File: config.mk
export PLATFORM = asap7
export DESIGN_NAME = mem_copy_dma
export DESIGN_NICKNAME = d
export VERILOG_FILES = /design/src/rtl/mem_dma_pkg.sv /design/src/rtl/dma_addr_gen.sv /design/src/rtl/mem_copy_dma.sv
export SDC_FILE = /design/constraint.sdc
export NUM_CORES = 1
export LEC_CHECK = 0
export BUFFER_PORTS_ARGS = -buffer_cell BUFx2_ASAP7_75t_R
export CORE_MARGIN = 2.5
export CORE_UTILIZATION = 54
export CORNER = WC
export CTS_BUF_LIST = BUFx4_ASAP7_75t_R
export DETAILED_ROUTE_END_ITERATION = 16
export PLACE_DENSITY = 0.78
export SETUP_SLACK_MARGIN = 5.0
export SLEW_MARGIN = 20
export SYNTH_ARGS = -nofsm -noshare
export SYNTH_HDL_FRONTEND = slang
export SYNTH_SLANG_ARGS = --single-unit
File: constraint.sdc
# times in ps, capacitances in fF
create_clock -name clk -period 910 [get_ports clk]
set_input_delay 227.5 -clock clk [delete_from_list [all_inputs] [get_ports clk]]
set_output_delay 227.5 -clock clk [all_outputs]
set_load 10 [all_outputs]
File: src/rtl/mem_dma_pkg.sv
// Shared definitions for the block-copy / block-fill DMA engine:
// FSM state encoding and transfer-mode constants.
package mem_dma_pkg;

  localparam logic [1:0] ST_IDLE  = 2'd0;
  localparam logic [1:0] ST_READ  = 2'd1;
  localparam logic [1:0] ST_WRITE = 2'd2;
  localparam logic [1:0] ST_DONE  = 2'd3;

  localparam logic MODE_COPY = 1'b0;
  localparam logic MODE_FILL = 1'b1;

endpackage

File: src/rtl/dma_addr_gen.sv
// Source/destination pointers and the remaining-byte counter of the DMA.
// Direction is chosen once at load so overlapping copies behave like memmove.
module dma_addr_gen #(
  parameter int ADDR_W = 8
) (
  input  logic              clk,
  input  logic              rst_n,
  input  logic              load_i,
  input  logic              step_i,
  input  logic              copy_i,
  input  logic [ADDR_W-1:0] src_base_i,
  input  logic [ADDR_W-1:0] dst_base_i,
  input  logic [ADDR_W-1:0] len_i,
  output logic [ADDR_W-1:0] src_ptr_o,
  output logic [ADDR_W-1:0] dst_ptr_o,
  output logic [ADDR_W-1:0] remaining_o,
  output logic              last_o
);

  localparam logic [ADDR_W-1:0] ONE = {{(ADDR_W-1){1'b0}}, 1'b1};

  logic [ADDR_W-1:0] src_q, src_d;
  logic [ADDR_W-1:0] dst_q, dst_d;
  logic [ADDR_W-1:0] rem_q, rem_d;
  logic              bwd_q, bwd_d;
  logic [ADDR_W-1:0] gap;
  logic              backward;

  // A destination starting inside the source window must be filled from the top down.
  assign gap      = dst_base_i - src_base_i;
  assign backward = copy_i && (dst_base_i != src_base_i) && (gap < len_i);

  always_comb begin
    src_d = src_q;
    dst_d = dst_q;
    rem_d = rem_q;
    bwd_d = bwd_q;
    if (load_i) begin
      bwd_d = backward;
      rem_d = len_i;
      if (backward) begin
        src_d = src_base_i + len_i - ONE;
        dst_d = dst_base_i + len_i - ONE;
      end else begin
        src_d = src_base_i;
        dst_d = dst_base_i;
      end
    end else if (step_i) begin
      rem_d = rem_q - ONE;
      if (bwd_q) begin
        src_d = src_q - ONE;
        dst_d = dst_q - ONE;
      end else begin
        src_d = src_q + ONE;
        dst_d = dst_q + ONE;
      end
    end
  end

  always_ff @(posedge clk or negedge rst_n) begin
    if (!rst_n) begin
      src_q <= '0;
      dst_q <= '0;
      rem_q <= '0;
      bwd_q <= 1'b0;
    end else begin
      src_q <= src_d;
      dst_q <= dst_d;
      rem_q <= rem_d;
      bwd_q <= bwd_d;
    end
  end

  assign src_ptr_o   = src_q;
  assign dst_ptr_o   = dst_q;
  assign remaining_o = rem_q;
  assign last_o      = (rem_q == ONE);

endmodule

File: src/rtl/mem_copy_dma.sv
// Memory-to-memory DMA initiator: memmove-style COPY or constant FILL over a
// byte-wide data memory port, one access per cycle.
module mem_copy_dma
  import mem_dma_pkg::*;
#(
  parameter int ADDR_W = 8,
  parameter int DATA_W = 8
) (
  input  logic              clk,
  input  logic              rst_n,
  input  logic              start,
  input  logic              mode,
  input  logic [ADDR_W-1:0] src_addr,
  input  logic [ADDR_W-1:0] dst_addr,
  input  logic [ADDR_W-1:0] len,
  input  logic [DATA_W-1:0] fill_val,
  input  logic              abort,
  output logic              busy,
  output logic              done,
  output logic [ADDR_W-1:0] remaining,
  output logic [ADDR_W-1:0] mem_addr,
  output logic              mem_rd,
  output logic              mem_wr,
  output logic [DATA_W-1:0] mem_wdata,
  input  logic [DATA_W-1:0] mem_rdata
);

  logic [1:0]        state_q, state_d;
  logic              mode_q, mode_d;
  logic [DATA_W-1:0] fill_q, fill_d;
  logic [DATA_W-1:0] buf_q, buf_d;
  logic              load;
  logic              step;
  logic              last;
  logic [ADDR_W-1:0] src_ptr;
  logic [ADDR_W-1:0] dst_ptr;

  assign load = (state_q == ST_IDLE) && start;
  // An aborted WRITE still commits on the falling edge, so it is still counted.
  assign step = (state_q == ST_WRITE);

  dma_addr_gen #(
    .ADDR_W(ADDR_W)
  ) u_addr_gen (
    .clk        (clk),
    .rst_n      (rst_n),
    .load_i     (load),
    .step_i     (step),
    .copy_i     (mode == MODE_COPY),
    .src_base_i (src_addr),
    .dst_base_i (dst_addr),
    .len_i      (len),
    .src_ptr_o  (src_ptr),
    .dst_ptr_o  (dst_ptr),
    .remaining_o(remaining),
    .last_o     (last)
  );

  always_comb begin
    state_d = state_q;
    mode_d  = mode_q;
    fill_d  = fill_q;
    buf_d   = buf_q;
    case (state_q)
      ST_IDLE: begin
        if (start) begin
          mode_d = mode;
          fill_d = fill_val;
          if (len == '0) begin
            state_d = ST_DONE;
          end else if (mode == MODE_FILL) begin
            state_d = ST_WRITE;
          end else begin
            state_d = ST_READ;
          end
        end
      end
      ST_READ: begin
        if (abort) begin
          state_d = ST_IDLE;
        end else begin
          buf_d   = mem_rdata;
          state_d = ST_WRITE;
        end
      end
      ST_WRITE: begin
        if (abort) begin
          state_d = ST_IDLE;
        end else if (last) begin
          state_d = ST_DONE;
        end else if (mode_q == MODE_FILL) begin
          state_d = ST_WRITE;
        end else begin
          state_d = ST_READ;
        end
      end
      default: state_d = ST_IDLE;
    endcase
  end

  always_ff @(posedge clk or negedge rst_n) begin
    if (!rst_n) begin
      state_q <= ST_IDLE;
      mode_q  <= MODE_COPY;
      fill_q  <= '0;
      buf_q   <= '0;
    end else begin
      state_q <= state_d;
      mode_q  <= mode_d;
      fill_q  <= fill_d;
      buf_q   <= buf_d;
    end
  end

  // Memory strobes decode only from registered state, never from inputs.
  always_comb begin
    mem_rd    = 1'b0;
    mem_wr    = 1'b0;
    mem_addr  = '0;
    mem_wdata = '0;
    case (state_q)
      ST_READ: begin
        mem_rd   = 1'b1;
        mem_addr = src_ptr;
      end
      ST_WRITE: begin
        mem_wr    = 1'b1;
        mem_addr  = dst_ptr;
        mem_wdata = (mode_q == MODE_FILL) ? fill_q : buf_q;
      end
      default: ;
    endcase
  end

  assign busy = (state_q != ST_IDLE);
  assign done = (state_q == ST_DONE);

endmodule

==> summary.txt, run 1 <==
Place
  • Port-buffer cells: between 70 and 80
  • Final HPWL DP: between 1000 and 1500 um
  • Placer Congestion: roughly 0.54

Timing
  • Relative slew margins: 0.3182
  • Final number of max-transition violations: 0
  • RSZ-0062 raised after global routing: no
  • Worst slew pin tran: around 220 ps
  • F_max: around 1.2 GHz
  • Final hold slack: just over 100 ps
  • Min Tclk post-route: between 800 and 900 ps
  • Setup Viol. Count Final: 0
  • Hold Violations, Final: 0
  • TNS Setup: 0 ps
  • Layout Skew: 6.004 ps
  • Final Cycle Share: 0.8815

Layout
  • Syn-to-layout area delta: 10.79%
  • Share of cells above drive strength 1: 0.3979
  • NumNets Final: ~630
  • Most frequent cells in the layout: BUFx2 (81), INVx1 (56), DFFASRHQNx1 (44), TIEHIx1 (44), AO21x1 (41)
  • Most common cell after layout, fill and taps aside: BUFx2
  • ANT cells: 0
  • Filler cell count: approximately 600
  • Finished Core Util: 0.6281

Floorplan
  • Core region area: about 110 sq um
  • Chip Width: around 16 um
  • # rows: 38
  • Ports: between 70 and 80
  • Die Ht: between 15 and 20 um
  • Die ar.: 246.6 sq um
  • Starting density of the core: 0.5669

Power and ir drop
  • Max rail drop VDD: 0.003053 V
  • Power per cell area: about 5500 mW/mm^2
  • Pwr Total: between 0.0003 and 0.0004 W
  • Leakage: 626.7 nW

Worst setup path
  • Most used cell along the critical path: FAx1
  • WS Path Type: in2reg
  • Worst path arrival time: approximately 860 ps
  • Slowest CP cell: OA211x2
  • Crit path required time: 964 ps
  • Worst-path fanout max: 5
  • Crit path largest cell delay: approximately 53 ps
  • Startpoint types: input pin
  • Crit path cell chain: BUFx2 -> OR2x2 -> AOI22x1 -> FAx1 -> INVx1 -> FAx1 -> INVx1 -> FAx1 -> INVx1 -> FAx1 -> FAx1 -> XNOR2x2 -> XNOR2x2 -> OA211x2 -> XOR2x2 -> OA211x2
  • Bufs and invs on worst path: 4
  • Kind of cell adding the most delay to the critical path: adder cells
  • CP endpoint kind: register

Global routing
  • GRT overflow: 0
  • GRT Util Overall: 0.06600
  • Via count of the first global-routing pass: 4283
  • Largest net degree at the start of global routing: 32
  • First-pass GRT wire length: about 2200 um

Route
  • Initial drt markers: 120
  • Total number of vias: roughly 4600
  • DRT Wirelength: 1377 um
  • Vias per cell: approximately 7
  • Remaining DRCs: 0
  • Avg WL per Cell: around 2.1 um
  • Antenna Nets Post-Route: 0
  • Initial DRT Pass Iterations: 4

Clock network
  • Cts repair resizes: 0
  • Clk Latency, worst-skew pair: between 80 and 90 ps
  • Post-CTS setup buffers: 0
  • H-tree depth: 2
  • TritonCTS Buffers: 5
  • CTS clk-pin slew, worst paths: between 30 and 40 ps
  • CTS max path bufs: 2
  • CTS hold repair buffers: 0
  • Num Clock Sinks: between 40 and 50
  • Clk root buf: BUFx4
  • CTS tree: done

Logic synthesis
  • Yosys reg bits: 44
  • Cell area after synthesis: slightly above 60 sq um
  • Register area share after synthesis: 0.2696
  • Library cells used by synthesis: 39
  • Synth Area per Inst: 0.1271 sq um
  • Synth Warn #: 1
  • Mapped Cells: 487

Hold path
  • HP Class: reg2reg

Status
  • Outcome: complete, no violations

Flow run
  • Max-cap violation count: 0
[final cells by class]
class / instances / area [sq um] / area share
multi-input cells: 335 / 38.65 / 0.5638
flip-flops and latches: 44 / 16.68 / 0.2433
repair buffers: 81 / 5.905 / 0.08613
inverters: 57 / 2.522 / 0.03679
well taps: 76 / 2.216 / 0.03233
tie cells: 44 / 1.925 / 0.02807
clock buffers: 5 / 0.5103 / 0.007444
clock inverters: 2 / 0.1458 / 0.002127
[logic make-up (layout without fill, tap and decap cells)]
logic type | count (synthesis) | in the layout | share of synthesized area
flip-flops | 44 | 44 | 0.2696
AO/OA/AOI/OAI | 133 | 133 | 0.2455
XOR/XNOR | 47 | 47 | 0.1221
AND/OR/NAND/NOR | 136 | 136 | 0.2003
buffers and inverters | 107 | 145 | 0.1051
other | 1 | 44 | 0.0007069
adder cells (fa/ha/maj) | 19 | 19 | 0.05679
[metal layers]
metal	routed length (um)	track usage	part of all wire
M3	688	0.1378	0.50
M5	68	0.02348	0.049
M2	466	0.1385	0.34
M7	0	0	0
M4	154	0.01926	0.11
M6	0	0	0
[where the power goes]
group          switching, W  internal [W]
Sequential        0.0000273     0.0000781
Combinational      0.000146      0.000103
Clock             0.0000146    0.00000848
Total              0.000187      0.000190
[flip-flops by register name (all words and copies together), names as in the netlist]
signal / cells
buf_q: 8
fill_q: 8
mode_q: 1
state_q: 2
u_addr_gen.bwd_q: 1
u_addr_gen.dst_ptr_o: 8
u_addr_gen.remaining_o: 8
u_addr_gen.src_ptr_o: 8
[stage by stage]
step | cell area [sq um] | setup WS, ps | std cells
floorplan | 63.88 | 6.062 | 530
global placement | 67.90 | 22.01 | 637
detailed placement | 67.90 | 13.10 | 637
CTS | 68.56 | 104.2 | 644
global route | 68.56 | 76.05 | 644
finish | 68.56 | 107.9 | 644
[path summary, 6_finish.rpt]
kind | start | slack [ps] | endpoint | cells past startpoint
min in group asynchronous | rst_n | 153 | u_addr_gen.src_ptr_o[7] | 1
min reg2reg | fill_q[0] | 102 | fill_q[0] | 2
max reg2reg | u_addr_gen.bwd_q | 276 | u_addr_gen.dst_ptr_o[4] | 9
max | len[1] | 108 | u_addr_gen.dst_ptr_o[7] | 16
min | fill_q[0] | 102 | fill_q[0] | 2
max in group asynchronous | rst_n | 597 | buf_q[0] | 2
[synthesized netlist by cell type, drive strengths merged]
cell / n / area, sq um
OAI22: 9 / 1.312
OR4: 7 / 0.7144
OA31: 1 / 0.2187
AO22: 2 / 0.2624
AO32: 13 / 1.516
AO222: 2 / 0.3499
OAI21: 3 / 0.3499
OA22: 4 / 0.5832
XNOR2: 34 / 5.467
MAJ: 5 / 0.6561
AOI21: 13 / 1.516
OA33: 1 / 0.1458
FA: 14 / 2.858
NOR2: 21 / 1.837
AOI221: 1 / 0.2041
BUF: 50 / 3.980
TIEHI: 1 / 0.04374
AO31: 1 / 0.2333
NOR3: 3 / 0.4811
OR5: 1 / 0.1166
AND3: 15 / 1.312
OA21: 13 / 1.327
AND2: 15 / 1.312
AO21: 41 / 3.587
AND4: 6 / 0.6124
INV: 57 / 2.522
NAND2: 30 / 2.624
OR2: 27 / 2.362
DFFASRHQN: 44 / 16.68
AND5: 2 / 0.2333
AO221: 5 / 0.7290
AOI22: 2 / 0.2916
XOR2: 13 / 2.085
OA211: 22 / 2.566
OR3: 9 / 0.7873
[worst min-delay path: stages, from the launching register on]
cell and delay, ps:
DFFASRHQNx1 82, INVx1 16, AO21x1 32
(Power assumes the default switching activity.)
==> inputs of run 2 (changes only) <==
--- a/config.mk
+++ b/config.mk
@@ -7,4 +7,5 @@
 export LEC_CHECK = 0
 export BUFFER_PORTS_ARGS = -buffer_cell BUFx2_ASAP7_75t_R
+export CAP_MARGIN = 40
 export CORE_MARGIN = 2.5
 export CORE_UTILIZATION = 54
==> constraint.sdc (replaced) <==
# times in ps, capacitances in fF
create_clock -name clk -period 910 [get_ports clk]
set_input_delay 136.5 -clock clk [delete_from_list [all_inputs] [get_ports clk]]
set_output_delay 136.5 -clock clk [all_outputs]
set_load 10 [all_outputs]
==> run 2 against run 1 <==
- maximum frequency up 10%
- register-to-register slack gained 4 ps
- clock skew up 0.88 ps
- die area did not move
- cell area fell by 0.40%
- sequential cell count unchanged
- sequential share of layout area is 0.099 points higher
==> summary.txt, run 2 (same netlist as run 1, synthesis figures left out) <==
Worst setup path
  • Kind of cell adding the most delay to the critical path: adder cells
  • Instance count on the critical path: 16 (unchanged)
  • Crit path required time: 963 ps (about the same)
  • Critical R2R Launch: u_addr_gen.bwd_q
  • Bufs and invs on worst path: 4 (unchanged)
  • R2R depth: 9 (unchanged)
  • Crit path capture: u_addr_gen.dst_ptr_o[7]
  • Crit path cell chain: BUFx2 -> OR2x2 -> AOI22x1 -> FAx1 -> INVx1 -> FAx1 -> INVx1 -> FAx1 -> INVx1 -> FAx1 -> FAx1 -> XNOR2x2 -> XNOR2x2 -> OA211x2 -> XOR2x2 -> OA211x2
  • Worst-path fanout max: 9 (+4)
  • Worst Setup SP: len[1]
  • Slowest CP cell: OA211x2
  • Setup slack, reg-to-reg: 279 ps (+4 ps)
  • Critical R2R Capture: u_addr_gen.dst_ptr_o[4]
  • Startpoint types: input pin
  • WS Path Type: in2reg
  • Crit path largest cell delay: 53 ps (about the same)
  • CP endpoint kind: register
  • Most used cell along the critical path: FAx1
  • Worst path arrival time: 780 ps (-76 ps)

Power and ir drop
  • Max rail drop VDD: 0.003426 V (+12%)
  • Leakage: 623.4 nW (-0.53%)
  • Power per cell area: 5530 mW/mm^2 (+0.30%)

Timing
  • Final number of max-transition violations: 0 (unchanged)
  • Relative slew margins: 0.3137 (-0.004470)
  • Min Tclk post-route: 726.3 ps (-75.88 ps)
  • RSZ-0062 raised after global routing: no
  • TNS Setup: 0 ps (unchanged)
  • Layout Skew: 6.889 ps (+0.8850 ps)
  • Hold Violations, Final: 0 (unchanged)
  • F_max: 1.377 GHz (+10%)
  • Worst slew pin tran: 219.6 ps (+1.431 ps)
  • Final Cycle Share: 0.7981 (-0.08339)
  • Final hold slack: 56.19 ps (-46.15 ps)
  • Setup Viol. Count Final: 0 (unchanged)

Global routing
  • GRT overflow: 0 (unchanged)
  • GRT Util Overall: 0.06448 (-0.001513)
  • Via count of the first global-routing pass: 4124 (-3.7%)
  • First-pass GRT wire length: 2110 um (-2.1%)
  • Largest net degree at the start of global routing: 32 (unchanged)

Route
  • DRT Wirelength: 1328 um (-3.6%)
  • Remaining DRCs: 0 (unchanged)
  • Initial DRT Pass Iterations: 4 (unchanged)
  • Avg WL per Cell: 2.075 um (-3.0%)
  • Vias per cell: 7.064 (-2.0%)
  • Total number of vias: 4521 (-2.6%)
  • Antenna Nets Post-Route: 0 (unchanged)
  • Initial drt markers: 120 (unchanged)

Place
  • Placer Congestion: 0.5549 (+2.3%)
  • Placed cells: 632 (-0.78%)
  • Final HPWL DP: 1095 um (-4.1%)
  • Port-buffer cells: 72 (unchanged)

Clock network
  • Num Clock Sinks: 44 (unchanged)
  • H-tree depth: 2 (unchanged)
  • CTS clk-pin slew, worst paths: 36 ps (-3 ps)
  • Cts repair resizes: 0 (unchanged)
  • CTS hold repair buffers: 0 (unchanged)
  • Post-CTS setup buffers: 0 (unchanged)
  • TritonCTS Buffers: 5 (unchanged)
  • CTS tree: done
  • Clk root buf: BUFx4
  • CTS max path bufs: 2 (unchanged)
  • Clk Latency, worst-skew pair: 84 ps (about the same)

Layout
  • Most common cell after layout, fill and taps aside: BUFx2
  • ANT cells: 0 (unchanged)
  • Share of cells above drive strength 1: 0.3936 (-0.004270)
  • Non-filler cells, final: 640 (-0.62%)
  • NumNets Final: 622 (-0.80%)
  • Syn-to-layout area delta: 10.34%
  • Finished Core Util: 0.6256 (-0.002538)
  • Most frequent cells in the layout: BUFx2 (76), INVx1 (56), DFFASRHQNx1 (44), TIEHIx1 (44), AO21x1 (41)
  • Filler cell count: 587 (-3.1%)

Hold path
  • HP Class: in2async

Floorplan
  • Ports: 73 (unchanged)
  • Core region area: 109.1 sq um (unchanged)
  • Chip Width: 15.70 um (unchanged)
  • Starting density of the core: 0.5669 (unchanged)
  • Die ar.: 246.6 sq um (unchanged)
  • Die Ht: 15.70 um (unchanged)
  • # rows: 38 (unchanged)

Flow run
  • Max-cap violation count: 0 (unchanged)

Status
  • Outcome: complete, no violations
==> run 2: cell type report <==
| type | instances | area [sq um] | area share |
|---|---|---|---|
| clock buffers | 5 | 0.5103 | 0.007474 |
| well taps | 76 | 2.216 | 0.03246 |
| multi-input cells | 335 | 38.65 | 0.5661 |
| inverters | 57 | 2.522 | 0.03694 |
| clock inverters | 3 | 0.2333 | 0.003417 |
| repair buffers | 76 | 5.540 | 0.08114 |
| flip-flops and latches | 44 | 16.68 | 0.2443 |
| tie cells | 44 | 1.925 | 0.02819 |
==> run 2: how the worst min path moves through the flow <==
stage | start | endpoint | slack (ps) | cells after the start
3_3_place_gp | fill_q[0] | fill_q[0] | 101 | 2
5_1_grt | rst_n | u_addr_gen.src_ptr_o[6] | 54 | 1
6_report | rst_n | u_addr_gen.src_ptr_o[7] | 56 | 1
4_1_cts | rst_n | u_addr_gen.src_ptr_o[6] | 55 | 1
2_1_floorplan | fill_q[0] | fill_q[0] | 99 | 2
3_5_place_dp | fill_q[0] | fill_q[0] | 101 | 2
==> run 2: per-stage QoR <==
| step | worst slack [ps] | cell area [sq um] | power, W |
|---|---|---|---|
| 2_1_floorplan | 74.78 | 63.76 | 0.0003310 |
| 3_3_place_gp | 98.78 | 67.53 | 0.0003519 |
| 3_5_place_dp | 92.31 | 67.53 | 0.0003551 |
| 4_1_cts | 183.4 | 68.28 | 0.0003790 |
| 5_1_grt | 156.4 | 68.28 | 0.0003923 |
| 6_report | 183.7 | 68.28 | 0.0003776 |
==> run 2: routing by layer <==
metal | wire length (um) | global-route usage
M7 | 0 | 0
M6 | 0 | 0
M5 | 68 | 0.02445
M4 | 151 | 0.01957
M3 | 645 | 0.1275
M2 | 462 | 0.1416
==> run 2: worst register-to-register path, stage delays in order, from the launching register on <==
cell         delay, ps
DFFASRHQNx1        131
INVx1               42
BUFx2               76
FAx1                80
INVx1               39
FAx1                53
XOR2x2              67
AND3x1              40
XNOR2x2             56
AO32x1              45
==> run 2: power breakdown <==
part | internal, W | switching, W | total, W
clock | 0.00000897 | 0.0000152 | 0.0000242
sequential | 0.0000780 | 0.0000271 | 0.000105
combinational | 0.000103 | 0.000145 | 0.000248
total | 0.000190 | 0.000187 | 0.000378
==> inputs of run 3 (changes only) <==
Settings changed: ABC_AREA set to 1, CORE_UTILIZATION 54 to 55.
Clock period 910 ps to 580 ps, I/O delays scaled along.
==> run 3 against run 2 <==
- clock power increased by 64%
- clock skew decreased by 0.45 ps
- global-route usage increased by 0.94 points
- worst setup slack got worse by 170 ps
- largest cell class unchanged
- cell count increased by 36%
- worst hold slack got worse by 31 ps
- synthesized area increased by 18%
==> summary.txt, run 3 <==
Logic synthesis
  • Synth cell count leaders: INVx1 (78), AOI21x1 (71), NAND2x1 (59)
  • Leading area contributor after synthesis: DFFASRHQNx1
  • Synth Warn #: 1 (unchanged)
  • Yosys reg bits: 44 (unchanged)
  • Synth Area per Inst: 0.1223 sq um (-3.8%)
  • Asr flop ratio synth: 1.000 (unchanged)
  • Top-area cell type share of the netlist area: 0.2289 (-0.04067)
  • Area contributors post-synth: DFFASRHQNx1 (23%), AOI21x1 (11%), XOR2x2 (8.1%), NAND2x1 (7.1%), NOR2x1 (6.7%)
  • Top_reg_cell synth: DFFASRHQNx1
  • Cell area after synthesis: 72.87 sq um (+18%)
  • Mapped Cells: 596 (+22%)
  • Register area share after synthesis: 0.2289 (-0.04067)
  • Library cells used by synthesis: 41 (+5.1%)
  • Top-count cell post-synth: INVx1

Floorplan
  • Core region area: 126.7 sq um (+16%)
  • Die ar.: 272.6 sq um (+11%)
  • Chip Width: 16.51 um (+5.1%)
  • Ports: 73 (unchanged)
  • Die Ht: 16.51 um (+5.1%)
  • # rows: 41 (+7.9%)
  • Starting density of the core: 0.5750 (+0.008086)

Worst setup path
  • CP endpoint kind: register
  • Worst path arrival time: 618 ps (-162 ps)
  • Crit path largest cell delay: 60 ps (+6 ps)
  • WS Path Type: in2reg
  • R2R depth: 12 (+3)
  • Critical R2R Capture: u_addr_gen.dst_ptr_o[7]
  • Worst-path fanout max: 5 (-4)
  • Most used cell along the critical path: FAx1
  • Slowest CP cell: XOR2x2
  • Startpoint types: input pin
  • Crit path cell chain: BUFx12f -> XOR2x2 -> NOR2x1 -> FAx1 -> INVx1 -> FAx1 -> INVx1 -> FAx1 -> INVx1 -> FAx1 -> FAx1 -> XOR2x2 -> XOR2x2 -> NOR2x1 -> AOI21x1 -> AOI21x1
  • Setup slack, reg-to-reg: 31 ps (-248 ps)
  • Critical R2R Launch: u_addr_gen.bwd_q
  • Crit path required time: 635 ps (-328 ps)

Layout
  • Most common cell after layout, fill and taps aside: BUFx2
  • Syn-to-layout area delta: 23.07%
  • Finished Core Util: 0.7077 (+0.08209)
  • NumNets Final: 849 (+36%)
  • Filler cell count: 675 (+15%)
  • ANT cells: 0 (unchanged)
  • Share of cells above drive strength 1: 0.3881 (-0.005501)
  • Most frequent cells in the layout: BUFx2 (148), INVx1 (77), AOI21x1 (71)

Timing
  • RSZ-0062 raised after global routing: yes
  • Final Cycle Share: 0.9705
  • Worst slew pin tran: 232.5 ps (+12.88 ps)
  • Final WS setup: 17.13 ps (-166.6 ps)
  • F_max: around 1.8 GHz
  • Min Tclk post-route: between 500 and 600 ps
  • Hold Violations, Final: 0 (unchanged)
  • Layout Skew: 6.437 ps (-0.4521 ps)
  • Relative slew margins: 0.2735 (-0.04024)
  • Final number of max-transition violations: 0 (unchanged)
  • Setup Viol. Count Final: 0 (unchanged)

Global routing
  • First-pass GRT wire length: 2640 um (+25%)
  • Via count of the first global-routing pass: 5433 (+32%)
  • GRT Util Overall: 0.07390 (+0.009415)
  • Largest net degree at the start of global routing: 33 (+3.1%)
  • GRT overflow: 0 (unchanged)

Route
  • Avg WL per Cell: 1.865 um (-10%)
  • Initial DRT Pass Iterations: 4 (unchanged)
  • Remaining DRCs: 0 (unchanged)
  • Initial drt markers: 145 (+21%)
  • Antenna Nets Post-Route: 0 (unchanged)
  • DRT Wirelength: 1628 um (+23%)
  • Total number of vias: 5715 (+26%)
  • Vias per cell: 6.546 (-7.3%)

Hold path
  • Hold path endpoint: fill_q[4]
  • Depth of the worst hold-timing path: 2
  • Hold Crit Start: fill_val[4]
  • HP Class: in2reg

Flow run
  • Max-cap violation count: 0 (unchanged)

Place
  • Final HPWL DP: 1408 um (+29%)
  • Placer Congestion: 0.5701 (+2.7%)
  • Post-place setup slack: -97.25 ps (-189.6 ps)
  • Port-buffer cells: 72 (unchanged)

Power and ir drop
  • Power per cell area: 8061 mW/mm^2 (+46%)
  • Max rail drop VDD: 0.003087 V (-9.9%)
  • Leakage: 856.8 nW (+37%)

Clock network
  • Num Clock Sinks: 44 (unchanged)
  • H-tree depth: 2 (unchanged)
  • Clk root buf: BUFx4
  • Clk Latency, worst-skew pair: 85 ps (about the same)
  • CTS clk-pin slew, worst paths: 43 ps (+7 ps)
  • CTS max path bufs: 2 (unchanged)
  • CTS tree: done
  • TritonCTS Buffers: 5 (unchanged)

Status
  • Outcome: complete, no violations
==> run 3: changes by cell type in the layout (fill, tap and decap cells not counted), sizes merged, moves of 24 or more <==
cell / before / now
AOI21: 13 / 71
NOR2: 21 / 61
INV: 60 / 89
NAND2: 30 / 68
OAI21: 3 / 31
OR2: 27 / 2
BUF: 81 / 178
XOR2: 13 / 37
==> run 3: critical path, delay by kind of cell <==
family	cells	cell delay, ps
adder cells (fa/ha/maj)	5	189
XOR/XNOR	3	156
buffers and inverters	4	103
AO/OA/AOI/OAI	2	39
AND/OR/NAND/NOR	2	42
==> run 3: cells by family (layout without fill, tap and decap cells) <==
family / after synthesis / after routing / synth area share
adder cells (fa/ha/maj): 18 / 18 / 0.04642
flip-flops: 44 / 44 / 0.2289
AO/OA/AOI/OAI: 179 / 179 / 0.2725
other: 1 / 44 / 0.0006002
buffers and inverters: 115 / 267 / 0.09124
XOR/XNOR: 54 / 54 / 0.1188
AND/OR/NAND/NOR: 185 / 185 / 0.2415
==> run 3: worst max-delay path by stage <==
stage | startpoint | to | cells after the start
floorplan | src_addr[1] | u_addr_gen.src_ptr_o[7] | 16
global placement | src_addr[1] | u_addr_gen.src_ptr_o[7] | 16
global route | src_addr[1] | u_addr_gen.src_ptr_o[7] | 16
CTS | len[1] | u_addr_gen.src_ptr_o[7] | 16
finish | src_addr[1] | u_addr_gen.src_ptr_o[7] | 16
detailed placement | src_addr[1] | u_addr_gen.src_ptr_o[7] | 16
==> run 3: layout make-up <==
type | count | area (sq um) | share of cell area
Multi-Input combinational cell | 436 | 49.97 | 0.5571
Sequential cell | 44 | 16.68 | 0.1860
Timing Repair Buffer | 173 | 13.79 | 0.1538
Inverter | 86 | 4.141 | 0.04617
Tap cell | 82 | 2.391 | 0.02666
Tie cell | 44 | 1.925 | 0.02146
Clock buffer | 5 | 0.5103 | 0.005690
Clock inverter | 3 | 0.2770 | 0.003089
==> run 3: timing repair <==
action | 4_1_cts | 5_1_grt
gates resized for setup | 3 | 10
setup buffers | 0 | 0
pin swaps | 0 | 4
setup endpoints to repair | 2 | 12
hold buffers | 0 | 0
==> run 3: power breakdown <==
| part | switching (W) | internal [W] |
|---|---|---|
| combinational | 0.000307 | 0.000220 |
| sequential | 0.0000312 | 0.000124 |
| clock | 0.0000252 | 0.0000146 |
| total | 0.000363 | 0.000359 |
==> run 3: through the flow <==
step | std cells | total power [W] | TNS [ps] | instance area (sq um) | hold WS (ps)
finish | 873 | 0.0007229 | 0 | 89.68 | 25.21
global route | 873 | 0.0007506 | -4.548 | 89.68 | 19.04
CTS | 873 | 0.0007234 | 0 | 89.23 | 23.77
detailed placement | 865 | 0.0006837 | -1147 | 88.38 | 102.2
global placement | 865 | 0.0006759 | -971.4 | 88.38 | 102.2
floorplan | 639 | 0.0006023 | -510.0 | 75.93 | 58.75
==> run 3: routing by layer <==
metal  global-route usage  vias up  wire [um]
M1                      -     2231          -
M2                 0.1555     3094        528
M3                 0.1564      322        837
M4                0.01727       64        158
M5                0.02848        4        102
M6                      0        0          0
M7                      0        -          0
